[src/rtl/fetch_redirect_ctrl.sv]
// fetch_redirect_ctrl: PC sequencing, execute-stage redirects, wrong-path flush and misalignment fault.
module fetch_redirect_ctrl #(
  parameter logic [31:0] RESET_ADDR   = 32'h0000_0000,
  parameter int          FLUSH_CYCLES = 2
) (
  input  logic        i_clk,
  input  logic        i_rst,
  input  logic        i_ex_valid,
  input  logic        i_jump_cntr,
  input  logic [31:0] i_target,
  input  logic        i_stall,
  output logic        o_imem_req,
  output logic [31:0] o_imem_addr,
  input  logic        i_imem_ready,
  output logic        o_ex_ack,
  output logic        o_flush,
  output logic        o_fault,
  output logic [15:0] o_redirect_cnt
);
  typedef enum logic [1:0] {BOOT, RUN, FLUSH, FAULT} state_t;
  state_t      r_state, w_state_nxt;
  logic [31:0] r_pc, w_pc_nxt;
  logic [2:0]  r_flush_cnt, w_fcnt_nxt;
  logic [15:0] r_redirect_cnt, w_rcnt_nxt;
  logic        w_req, w_ack, w_aligned;
  assign w_req     = (r_state == RUN || r_state == FLUSH) && !i_stall;
  assign w_ack     = r_state == RUN && i_ex_valid && i_jump_cntr && !i_stall;
  assign w_aligned = i_target[1:0] == 2'b00;
  always_comb begin
    w_state_nxt = r_state;
    w_pc_nxt    = (w_req && i_imem_ready) ? r_pc + 32'd4 : r_pc;
    w_fcnt_nxt  = r_flush_cnt;
    w_rcnt_nxt  = r_redirect_cnt;
    case (r_state)
      BOOT: w_state_nxt = RUN;
      RUN: if (w_ack) begin
        // redirect wins over the same-cycle PC+4; a bad target freezes the PC
        w_state_nxt = w_aligned ? FLUSH : FAULT;
        w_pc_nxt    = w_aligned ? i_target : r_pc;
        w_fcnt_nxt  = w_aligned ? 3'(FLUSH_CYCLES) : r_flush_cnt;
        w_rcnt_nxt  = (w_aligned && r_redirect_cnt != 16'hFFFF) ? r_redirect_cnt + 16'd1 : r_redirect_cnt;
      end
      FLUSH: if (!i_stall) begin
        w_fcnt_nxt  = r_flush_cnt - 3'd1;
        w_state_nxt = (r_flush_cnt == 3'd1) ? RUN : FLUSH;
      end
      default: w_pc_nxt = r_pc;
    endcase
  end
  always_ff @(posedge i_clk or posedge i_rst) begin
    if (i_rst) begin
      r_state        <= BOOT;
      r_pc           <= RESET_ADDR;
      r_flush_cnt    <= 3'd0;
      r_redirect_cnt <= 16'd0;
    end else begin
      r_state        <= w_state_nxt;
      r_pc           <= w_pc_nxt;
      r_flush_cnt    <= w_fcnt_nxt;
      r_redirect_cnt <= w_rcnt_nxt;
    end
  end
  assign o_imem_req     = w_req;
  assign o_imem_addr    = r_pc;
  assign o_ex_ack       = w_ack;
  assign o_flush        = r_state == FLUSH || r_state == FAULT;
  assign o_fault        = r_state == FAULT;
  assign o_redirect_cnt = r_redirect_cnt;
endmodule

[config.mk]
export PLATFORM = ihp-sg13g2
export DESIGN_NAME = fetch_redirect_ctrl
export DESIGN_NICKNAME = d
export VERILOG_FILES = /design/src/rtl/fetch_redirect_ctrl.sv
export SDC_FILE = /design/constraint.sdc
export NUM_CORES = 1
export LEC_CHECK = 0
export BUFFER_PORTS_ARGS = -buffer_cell sg13g2_buf_2
export CAP_MARGIN = 20
export CORE_ASPECT_RATIO = 0.7
export CORE_UTILIZATION = 50
export CTS_CLUSTER_SIZE = 8
export DETAILED_ROUTE_END_ITERATION = 8
export PLACE_DENSITY = 0.73
export SETUP_SLACK_MARGIN = 0.05
export SLEW_MARGIN = 15
export SYNTH_ARGS = -nofsm -noshare
export SYNTH_HDL_FRONTEND = slang
export SYNTH_SLANG_ARGS = --single-unit
[constraint.sdc]
create_clock -name i_clk -period 2.8 [get_ports i_clk]
set_input_delay 0.14 -clock i_clk [delete_from_list [all_inputs] [get_ports i_clk]]
set_output_delay 0.14 -clock i_clk [all_outputs]
set_load 0.01 [all_outputs]
==> results.md, run 1 <==
- Outcome: finished clean
- Max Slew Vio Count: 0
- Post-Synthesis Cells: 360
- Tmin final: 1.76 ns
- Initial antenna violation count: 0
- Synth Area per Inst: 15.8 µm²
- Share of layout cells above drive strength 1: 23.0%
- DR WL Metal3: ~6200 µm
- I/O pin count: 90
- N_diodes: 0
- WL Metal4: 189 µm
- Combinational Power Share: between 10% and 20%
- GR Overflow Total: 0
- Starting density of the core: 51.6%
- DIE WIDTH: about 160 µm
- R2R depth: 9
- CP Cell Sequence: nand2b_1 -> or3_1 -> inv_8 -> a21oi_1 -> buf_1 -> buf_1 -> buf_1 -> o21ai_1 -> a22oi_1
- Compound-Gate Fraction of Synth Area: roughly 16%
- Number of remaining DRC errors: 0
- Top cell type by total area after synthesis: dfrbpq_1
- Slew HR: approximately 85%
- Worst path bufs/invs: 4
- XOR/XNOR share of the synthesized area: 3.31%
- Sink Count: 53
- Setup crit end: o_imem_addr[15]
- Gp weighted congestion: between 0.5 and 0.6
- Via count: 2965
- Max Cap Viol: 0
- Fill count: 628
- WL/cell: 27.0 µm
- Post-DP HPWL: between 10000 and 15000 µm
- CTS root buffer: buf_4
- Critical path's slowest cell: dfrbpq_1
- Reg clk slew, reported paths: 0.06 ns
- Kind of start point of the critical path: register
- Max Root-Sink Buffers: 2
- Power density cells: 273 nW/µm²
- Die height: ~120 µm
- First-pass GRT wire length: 19900 µm
- Seq/Total Area, Yosys: 45.5%
- WHS Path Cells: 3
- CTS H-tree lvls: 3
- Synth area leaders: dfrbpq_1 46%, o21ai_1 5.4%, nand3_1 4.1%
- Post-layout util: 60.0%
- Vias/cell: 6.31
- Simple-gate portion of the synthesized area: a little over a quarter
- Metal2 WL: 6290 µm
- Overall Global Routing Usage: 8.67%
- FF-to-FF setup slack: 1.04 ns
- Post-CTS setup buffers: 0
- RSZ-0062 raised after global routing: false
- Vias in the first global route: 3099
- Max-fanout violation count: 0
- Core Area: 11100 µm²
- #FFs+latches synth: 53
- Worst Setup SP: r_state[1]
- Row count: 23
- Internal power: 0.00138 W
- FF-to-FF Start: r_state[1]
- Most Frequent Cell on Critical Path: buf_1
- Pleak: 304 nW
- Area delta synth->final: 16.4%
- Kind of critical path: reg -> reg
- Sw Share: around a quarter
- Final Hold Fails: 0
- F_max: 569 MHz
- Hold-fix buffers at CTS: 0
- Setup TNS: 0 ns
- Clock power frac: approximately 16%
- Crit. path cell count: 9
- Sw Pwr: 0.000436 W
- Die area: 20200 µm²
- DR pass1 iterations: 5
- Largest net degree at the start of global routing: 9
- Antenna-violating nets left: 0
- Worst Setup End Kind: register
- Clock skew: 0.0106 ns
- Critical path's largest stage delay: ~0.26 ns
- RR Endpoint: o_imem_addr[15]
- Post-Route WL: 12700 µm
- Tapcells: 0
- Largest family of logic cells by synthesized area: simple AND/OR/NAND/NOR gates
- Worst Path Max Fanout: 8
- Crit path DAT: 1.88 ns
- Insertion delay to the later sink of the worst-skew pair: 0.25 ns
- Seq pwr share: 66.5%
- Number of clock buffers inserted by TritonCTS: 9
- Post-CTS Resized: 0
- Ys Warns: 1
- Final layout net count: 507
- Yosys cell types: 34
- Port buffer count: 89
- Class of the worst hold path: in -> reg
- First DRT Iteration DRCs: about 190
- CTS tree: done
- Peak VDD IR: about 4800 µV
- CP delay by family, top: buffers and inverters
- Mux cell area share after synthesis: under 10%
- Cell Area, Synth: 5700 µm²
- Required time of the critical path: 2.92 ns
- Ys flop type: dfrbpq_1
- Period utilization: 62.7%
- Post-Syn Nets: 398
- Worst-Margin Slew: 0.382 ns
- Synth top area share: 45.5%
- Endpoints failing setup: 0
==> worst min-delay path by stage <==
stage	start	end	slack (ns)
after floorplan	i_target[19]	o_imem_addr[19]	0.25
after global placement	o_imem_addr[0]	o_imem_addr[0]	0.26
after detailed placement	o_imem_addr[1]	o_imem_addr[1]	0.27
after CTS	i_target[24]	o_imem_addr[24]	0.06
after global routing	i_target[19]	o_imem_addr[19]	0.04
final	i_target[24]	o_imem_addr[24]	0.08
==> final cells by class <==
type	instances	area [µm²]	area share [%]
clock buffers	9	131	1.97
repair buffers	120	1030	15.5
flip-flops and latches	53	2600	39.1
clock inverters	3	16.3	0.246
multi-input cells	260	2720	40.9
inverters	25	149	2.24
==> worst register-to-register path: stages, from the launching register on <==
cell and delay, ns:
dfrbpq_1 0.26, nand2b_1 0.13, or3_1 0.23, inv_8 0.06
a21oi_1 0.20, buf_1 0.20, buf_1 0.17, buf_1 0.19
o21ai_1 0.10, a22oi_1 0.09
==> synth_stat cells, types with 4 or more instances <==
master and n:
nand2b_1 11, buf_4 4, nor3_1 10, a221oi_1 4, nand4_1 20, and3_1 8
o21ai_1 34, nand2_1 17, xnor2_1 11, a21o_1 14, and4_1 6, mux2_1 4
a22oi_1 16, inv_1 24, nor2_1 22, buf_1 12, nand3_1 26, dfrbpq_1 53
nor4_2 5, a21oi_1 21, and2_1 14
==> state kept, by name (all words and copies together) (netlist names) <==
signal / flops
o_imem_addr: 32
o_redirect_cnt: 16
r_flush_cnt: 3
r_state: 2
==> power groups by stage <==
stage	registers (W)	clock network (W)	logic, W
floorplan	0.00121	0	0.000189
global placement	0.00121	0	0.000313
detailed placement	0.00122	0	0.000317
CTS	0.00120	0.000297	0.000319
global route	0.00122	0.000320	0.000354
finish	0.00120	0.000291	0.000316
==> per-stage QoR <==
step	worst slack (ns)	std cells	hold WS, ns	instance area (µm²)	total power, W
after detailed placement	1.06	458	0.269	6490	0.00154
after global routing	0.880	470	0.0400	6640	0.00189
after global placement	1.16	458	0.264	6490	0.00153
after CTS	1.06	470	0.0639	6640	0.00182
final	1.04	470	0.0764	6640	0.00181
after floorplan	1.50	360	0.247	5700	0.00140
==> logic make-up (layout without fill, tap and decap cells) <==
kind of cell,count (synthesis),after routing
AOI/OAI and AO/OA,90,90
xor gates and xnor gates,13,13
buffers and inverters,47,157
DFF,53,53
muxes,4,4
and+or+nand+nor,153,153
==> routing by layer <==
| layer | share of wire (%) | up-vias | GRT usage [%] |
|---|---|---|---|
| Metal1 | - | 1556 | - |
| Metal2 | 50 | 1361 | 20.0 |
| Metal3 | 49 | 48 | 15.2 |
| Metal4 | 1.5 | 0 | 0 |
| Metal5 | 0 | - | 0 |
==> cell usage in the layout, fill, tap and decap left out, types with 2 or more instances in the layout <==
cell type	synthesis	layout
a221oi_1	4	4
nand4_1	20	20
and4_1	6	6
dfrbpq_1	53	53
buf_4	4	9
nand2b_1	11	11
nor3_1	10	10
nand2_1	17	17
xnor2_1	11	11
a21oi_1	21	21
nor4_2	5	5
nor4_1	2	2
nand3_1	26	26
a22oi_1	16	16
and3_1	8	8
or3_1	3	3
buf_2	3	89
xor2_1	2	2
nor2_1	22	22
a21o_1	14	14
mux2_1	4	4
and2_1	14	14
inv_1	24	27
buf_1	12	31
nor3_2	2	2
or4_1	3	3
o21ai_1	34	34
Power figures use the tool's default switching activity.
==> run 2: changes to the inputs <==
Clock period 2.8 ns to 1.7 ns, I/O delays scaled along.
==> run 2 against run 1 <==
Net effect: sequential share of layout area shrank 1.1 points; worst setup slack lost 0.87 ns; wire length grew 3.7%; worst hold slack lost 0.050 ns; flip-flop and latch count is the same; critical path type unchanged; largest cell class unchanged; die area is the same; maximum frequency grew 15%.
==> results.md, run 2 (synthesized netlist as in run 1, its figures left out) <==
- Initial antenna violation count: 0
- RSZ-0062 raised after global routing: false
- Period utilization: approximately 90%
- Row count: 23
- Commonest non-fill, non-tap cell in the layout: buf_2
- Slew HR: 85.7%
- Outcome: finished clean
- Pleak: roughly 290 nW
- Antenna-violating nets left: 0
- Setup TNS: 0 ns
- Commonest cells after routing, fill and taps aside: 92 x buf_2, 53 x dfrbpq_1, 48 x buf_1
- Final layout net count: 529
- WL/cell: around 27 µm
- Port buffer count: 89
- RR Endpoint: o_imem_addr[9]
- Max-fanout violation count: 0
- Number of remaining DRC errors: 0
- Share of layout cells above drive strength 1: 23.2%
- Worst Setup End Kind: register
- Post-DP HPWL: 10600 µm
- R2R depth: 9
- Total power: 0.00306 W
- Post-Route WL: 13200 µm
- Overall Global Routing Usage: 8.81%
- FF-to-FF setup slack: 0.18 ns
- F_max: around 660 MHz
- Sink Count: 53
- Max Slew Vio Count: 0
- N_diodes: 0
- Via count: 3076
- Tmin final: about 1.5 ns
- Peak VDD IR: 7020 µV
- CTS root buffer: buf_4
- Max Root-Sink Buffers: 2
- Area delta synth->final: 19.8%
- FF-to-FF Start: r_state[1]
- Largest net degree at the start of global routing: 9
- Class of the worst hold path: in -> reg
- Hold-fix buffers at CTS: 0
- Die area: approximately 20000 µm²
- Worst-Margin Slew: 0.359 ns
- I/O pin count: 90
- First DRT Iteration DRCs: 189
- Kind of start point of the critical path: register
- Insertion delay to the later sink of the worst-skew pair: approximately 0.24 ns
- Final Hold Fails: 0
- Tapcells: 0
- Starting density of the core: 51.6%
- Worst Setup SP: r_state[1]
- Core Area: approximately 11000 µm²
- CTS tree: done
- Die height: 124 µm
- DIE WIDTH: 163 µm
- Endpoints failing setup: 0
- CTS H-tree lvls: 3
- Post-layout util: approximately 62%
- Worst Path Max Fanout: 8
- Gp weighted congestion: 0.508
- First-pass GRT wire length: 20400 µm
- Max Cap Viol: 0
- Setup crit end: o_imem_addr[9]
- Required time of the critical path: 1.82 ns
- Max reg flops: 32
- Number of clock buffers inserted by TritonCTS: 9
- Vias in the first global route: a little over 3k
- DR pass1 iterations: 5
- Crit path DAT: 1.64 ns
- Power density cells: approximately 450 nW/µm²
- Vias/cell: 6.25
- Clock skew: 0.00729 ns
- GR Overflow Total: 0
- Reg clk slew, reported paths: 0.05 ns
- Kind of critical path: reg -> reg
-- run 2: cell types whose count changed in the layout (fill, tap and decap cells not counted), sizes merged --
cell	before	now
buf	129	151
-- run 2: power by group --
part	internal [W]	switching, W
Sequential	0.00185	0.000128
Combinational	0.000254	0.000341
Clock	0.000201	0.000279
Total	0.00231	0.000749
-- run 2: worst min-delay path by stage --
stage | from | to | slack (ns) | cells after the start
detailed placement | o_imem_addr[1] | o_imem_addr[1] | 0.27 | 1
global route | i_target[24] | o_imem_addr[24] | 0.002 | 3
floorplan | i_target[19] | o_imem_addr[19] | 0.19 | 2
global placement | i_target[24] | o_imem_addr[24] | 0.27 | 3
CTS | i_target[19] | o_imem_addr[19] | 0.02 | 3
finish | i_target[24] | o_imem_addr[24] | 0.03 | 3
-- run 2: worst max-delay path, cell delays in order, from the launching register on --
cell,delay (ns)
dfrbpq_1,0.25
nand2b_1,0.16
or3_2,0.28
inv_8,0.05
buf_1,0.11
buf_2,0.14
buf_1,0.18
a21o_1,0.12
a21oi_1,0.06
a21oi_1,0.07
-- run 2: timing repair --
item	CTS	global route
setup buffers	0	6
setup endpoints to repair	0	13
gates resized for setup	0	1
-- run 2: routing by layer --
layer | routed length (µm) | track usage (%) | share of wire [%]
Metal5 | 0 | 0 | 0
Metal4 | 273 | 0.0901 | 2.1
Metal3 | 6370 | 15.3 | 48
Metal2 | 6530 | 20.3 | 50
-- run 2: final cells by class --
| cell class | instances | area, µm² |
|---|---|---|
| fillers | 615 | 4230 |
| multi-input cells | 260 | 2720 |
| flip-flops and latches | 53 | 2600 |
| repair buffers | 142 | 1220 |
| inverters | 25 | 149 |
| clock buffers | 9 | 131 |
| clock inverters | 3 | 16.3 |
-- run 2: metrics by stage --
| stage | setup WS [ns] | cell area, µm² | hold slack [ns] | cells |
|---|---|---|---|---|
| floorplan | 0.402 | 5700 | 0.192 | 360 |
| global placement | 0.184 | 6620 | 0.268 | 473 |
| detailed placement | 0.172 | 6630 | 0.267 | 474 |
| CTS | 0.139 | 6780 | 0.0162 | 486 |
| global route | 0.0425 | 6830 | 0.00241 | 492 |
| finish | 0.178 | 6830 | 0.0261 | 492 |
==> run 3: changes to the inputs <==
==> constraint.sdc (replaced) <==
create_clock -name i_clk -period 1.7 [get_ports i_clk]
set_input_delay 0.17 -clock i_clk [delete_from_list [all_inputs] [get_ports i_clk]]
set_output_delay 0.17 -clock i_clk [all_outputs]
set_load 0.01 [all_outputs]
==> run 3 against run 2 <==
Net effect: design area shrank 0.50%; via count is 0.98% higher; die area is the same; worst hold slack improved by 0.078 ns; clock-buffer cell count unchanged; clock power rose by 2%; core utilization decreased by 0.31 points; final cell count is 0.61% lower; non-clock buffer count is 3 lower; register-to-register slack better by 0.04 ns; critical endpoint is now o_imem_addr[19]; largest power group unchanged.
==> results.md, run 3 (synthesized netlist as in run 1, its figures left out) <==
- F_max: 673 MHz
- Antenna-violating nets left: 0
- Peak VDD IR: 6280 µV
- Worst-Margin Slew: 0.364 ns
- Number of clock buffers inserted by TritonCTS: 9
- Max-fanout violation count: 0
- Vias/cell: 6.35
- Seq pwr share: 65.3%
- Via count: 3106
- Area delta synth->final: 19.1%
- Number of remaining DRC errors: 0
- Largest net degree at the start of global routing: 9
- Post-DP HPWL: 10400 µm
- WL/cell: 27.2 µm
- Endpoints failing setup: 0
- Commonest cells after routing, fill and taps aside: 94 x buf_2, 53 x dfrbpq_1, 44 x buf_1
- Class of the worst hold path: in -> reg
- Area after DPL: 6560 µm²
- Sw Pwr: 0.000746 W
- N_diodes: 0
- Reg clk slew, reported paths: 0.05 ns
- DR WL Metal3: between 6000 and 7000 µm
- Hold-fix buffers at CTS: 0
- Max Slew Vio Count: 0
- Gp weighted congestion: 0.510
- CTS tree: done
- FF-to-FF setup slack: 0.21 ns
- Slew HR: 85.5%
- Initial antenna violation count: 0
- Most Frequent Cell on Critical Path: buf_1
- CTS root buffer: buf_4
- Final Hold Fails: 0
- Post-Route WL: 13300 µm
- Final layout net count: 526
- Kind of start point of the critical path: register
- CTS H-tree lvls: 3
- Power density cells: 446 nW/µm²
- Max Root-Sink Buffers: 2
- Post-layout util: 61.5%
- Share of layout cells above drive strength 1: about a quarter
- Insertion delay to the later sink of the worst-skew pair: 0.25 ns
- Setup TNS: 0 ns
- Worst Path Max Fanout: 8
- Max Cap Viol: 0
- Vias in the first global route: 3209
- WL Metal4: about 230 µm
- I/O pin count: 90
- Worst path bufs/invs: 3
- GR Overflow Total: 0
- Pleak: 300 nW
- Tapcells: 0
- Crit path DAT: 1.61 ns
- Worst Setup End Kind: register
- Tmin final: 1.49 ns
- Internal power: 0.00229 W
- Row count: 23
- CP delay by family, top: simple AND/OR/NAND/NOR gates
- RSZ-0062 raised after global routing: false
- Metal2 WL: 6540 µm
- Core Area: 11100 µm²
- Port buffer count: 89
- Sw Share: 24.6%
- Period utilization: 87.4%
- DR pass1 iterations: 4
- Starting density of the core: 51.6%
- Clock skew: 0.0119 ns
- Outcome: finished clean
- Kind of critical path: reg -> reg
- Die height: 124 µm
- Combinational Power Share: 18.6%
- Sink Count: between 50 and 60
- Design Area, Final: 6800 µm²
- Commonest non-fill, non-tap cell in the layout: buf_2
- DIE WIDTH: 163 µm
- Max reg flops: 32
- First-pass GRT wire length: 21000 µm
- Required time of the critical path: ~1.8 ns
- CP Cell Sequence: nand2b_1 -> or3_2 -> inv_8 -> buf_1 -> buf_1 -> a21oi_1 -> or3_1 -> a22oi_1
- Overall Global Routing Usage: 9.05%
- Critical path's largest stage delay: 0.27 ns
- First DRT Iteration DRCs: between 200 and 250
- Critical path's slowest cell: or3_2
- Clock power frac: 16.1%
- Die area: around 20000 µm²
[run 3: routing by layer]
| metal | track usage (%) | part of all wire [%] |
|---|---|---|
| Metal2 | 20.4 | 49 |
| Metal3 | 16.2 | 49 |
| Metal4 | 0 | 1.8 |
| Metal5 | 0 | 0 |
[run 3: repair_timing]
action	4_1_cts	5_1_grt
endpoints found under the hold margin	0	0
gates resized for setup	0	1
setup endpoints to repair	0	8
setup buffers	0	10
[run 3: final cells by class]
type | count | area (µm²)
Fill cell | 602 | 4260
Multi-Input combinational cell | 260 | 2720
Sequential cell | 53 | 2600
Timing Repair Buffer | 139 | 1190
Inverter | 25 | 149
Clock buffer | 9 | 131
Clock inverter | 3 | 16.3
[run 3: through the flow]
stage / cells / power, W / setup WS [ns] / hold WS [ns]
2_1_floorplan: 360 / 0.00231 / 0.394 / 0.277
3_3_place_gp: 467 / 0.00254 / 0.176 / 0.268
3_5_place_dp: 467 / 0.00256 / 0.121 / 0.272
4_1_cts: 479 / 0.00303 / 0.108 / 0.0947
5_1_grt: 489 / 0.00318 / 0.113 / 0.0854
6_report: 489 / 0.00303 / 0.214 / 0.105
[run 3: power groups by stage]
stage / clock (W) / sequential [W] / combinational (W)
after floorplan: 0 / 0.00200 / 0.000310
after global placement: 0 / 0.00200 / 0.000543
after CTS: 0.000499 / 0.00198 / 0.000556
after global routing: 0.000547 / 0.00200 / 0.000639
after detailed placement: 0 / 0.00200 / 0.000553
final: 0.000489 / 0.00198 / 0.000564
[run 3: final timing paths]
check,depth (start not counted),start,end
worst min-delay path,3,i_target[19],o_imem_addr[19]
min in group asynchronous,2,i_rst,o_imem_addr[29]
max in group asynchronous,4,i_rst,o_imem_addr[0]
worst max register to register,8,r_state[1],o_imem_addr[19]
worst min register to register,1,o_imem_addr[1],o_imem_addr[1]
worst max-delay path,8,r_state[1],o_imem_addr[19]
[run 3: worst register-to-register path, stage by stage (launching register included)]
cell and delay [ns]:
dfrbpq_1 0.25, nand2b_1 0.16, or3_2 0.27, inv_8 0.05
buf_1 0.18, buf_1 0.20, a21oi_1 0.06, or3_1 0.14
a22oi_1 0.07
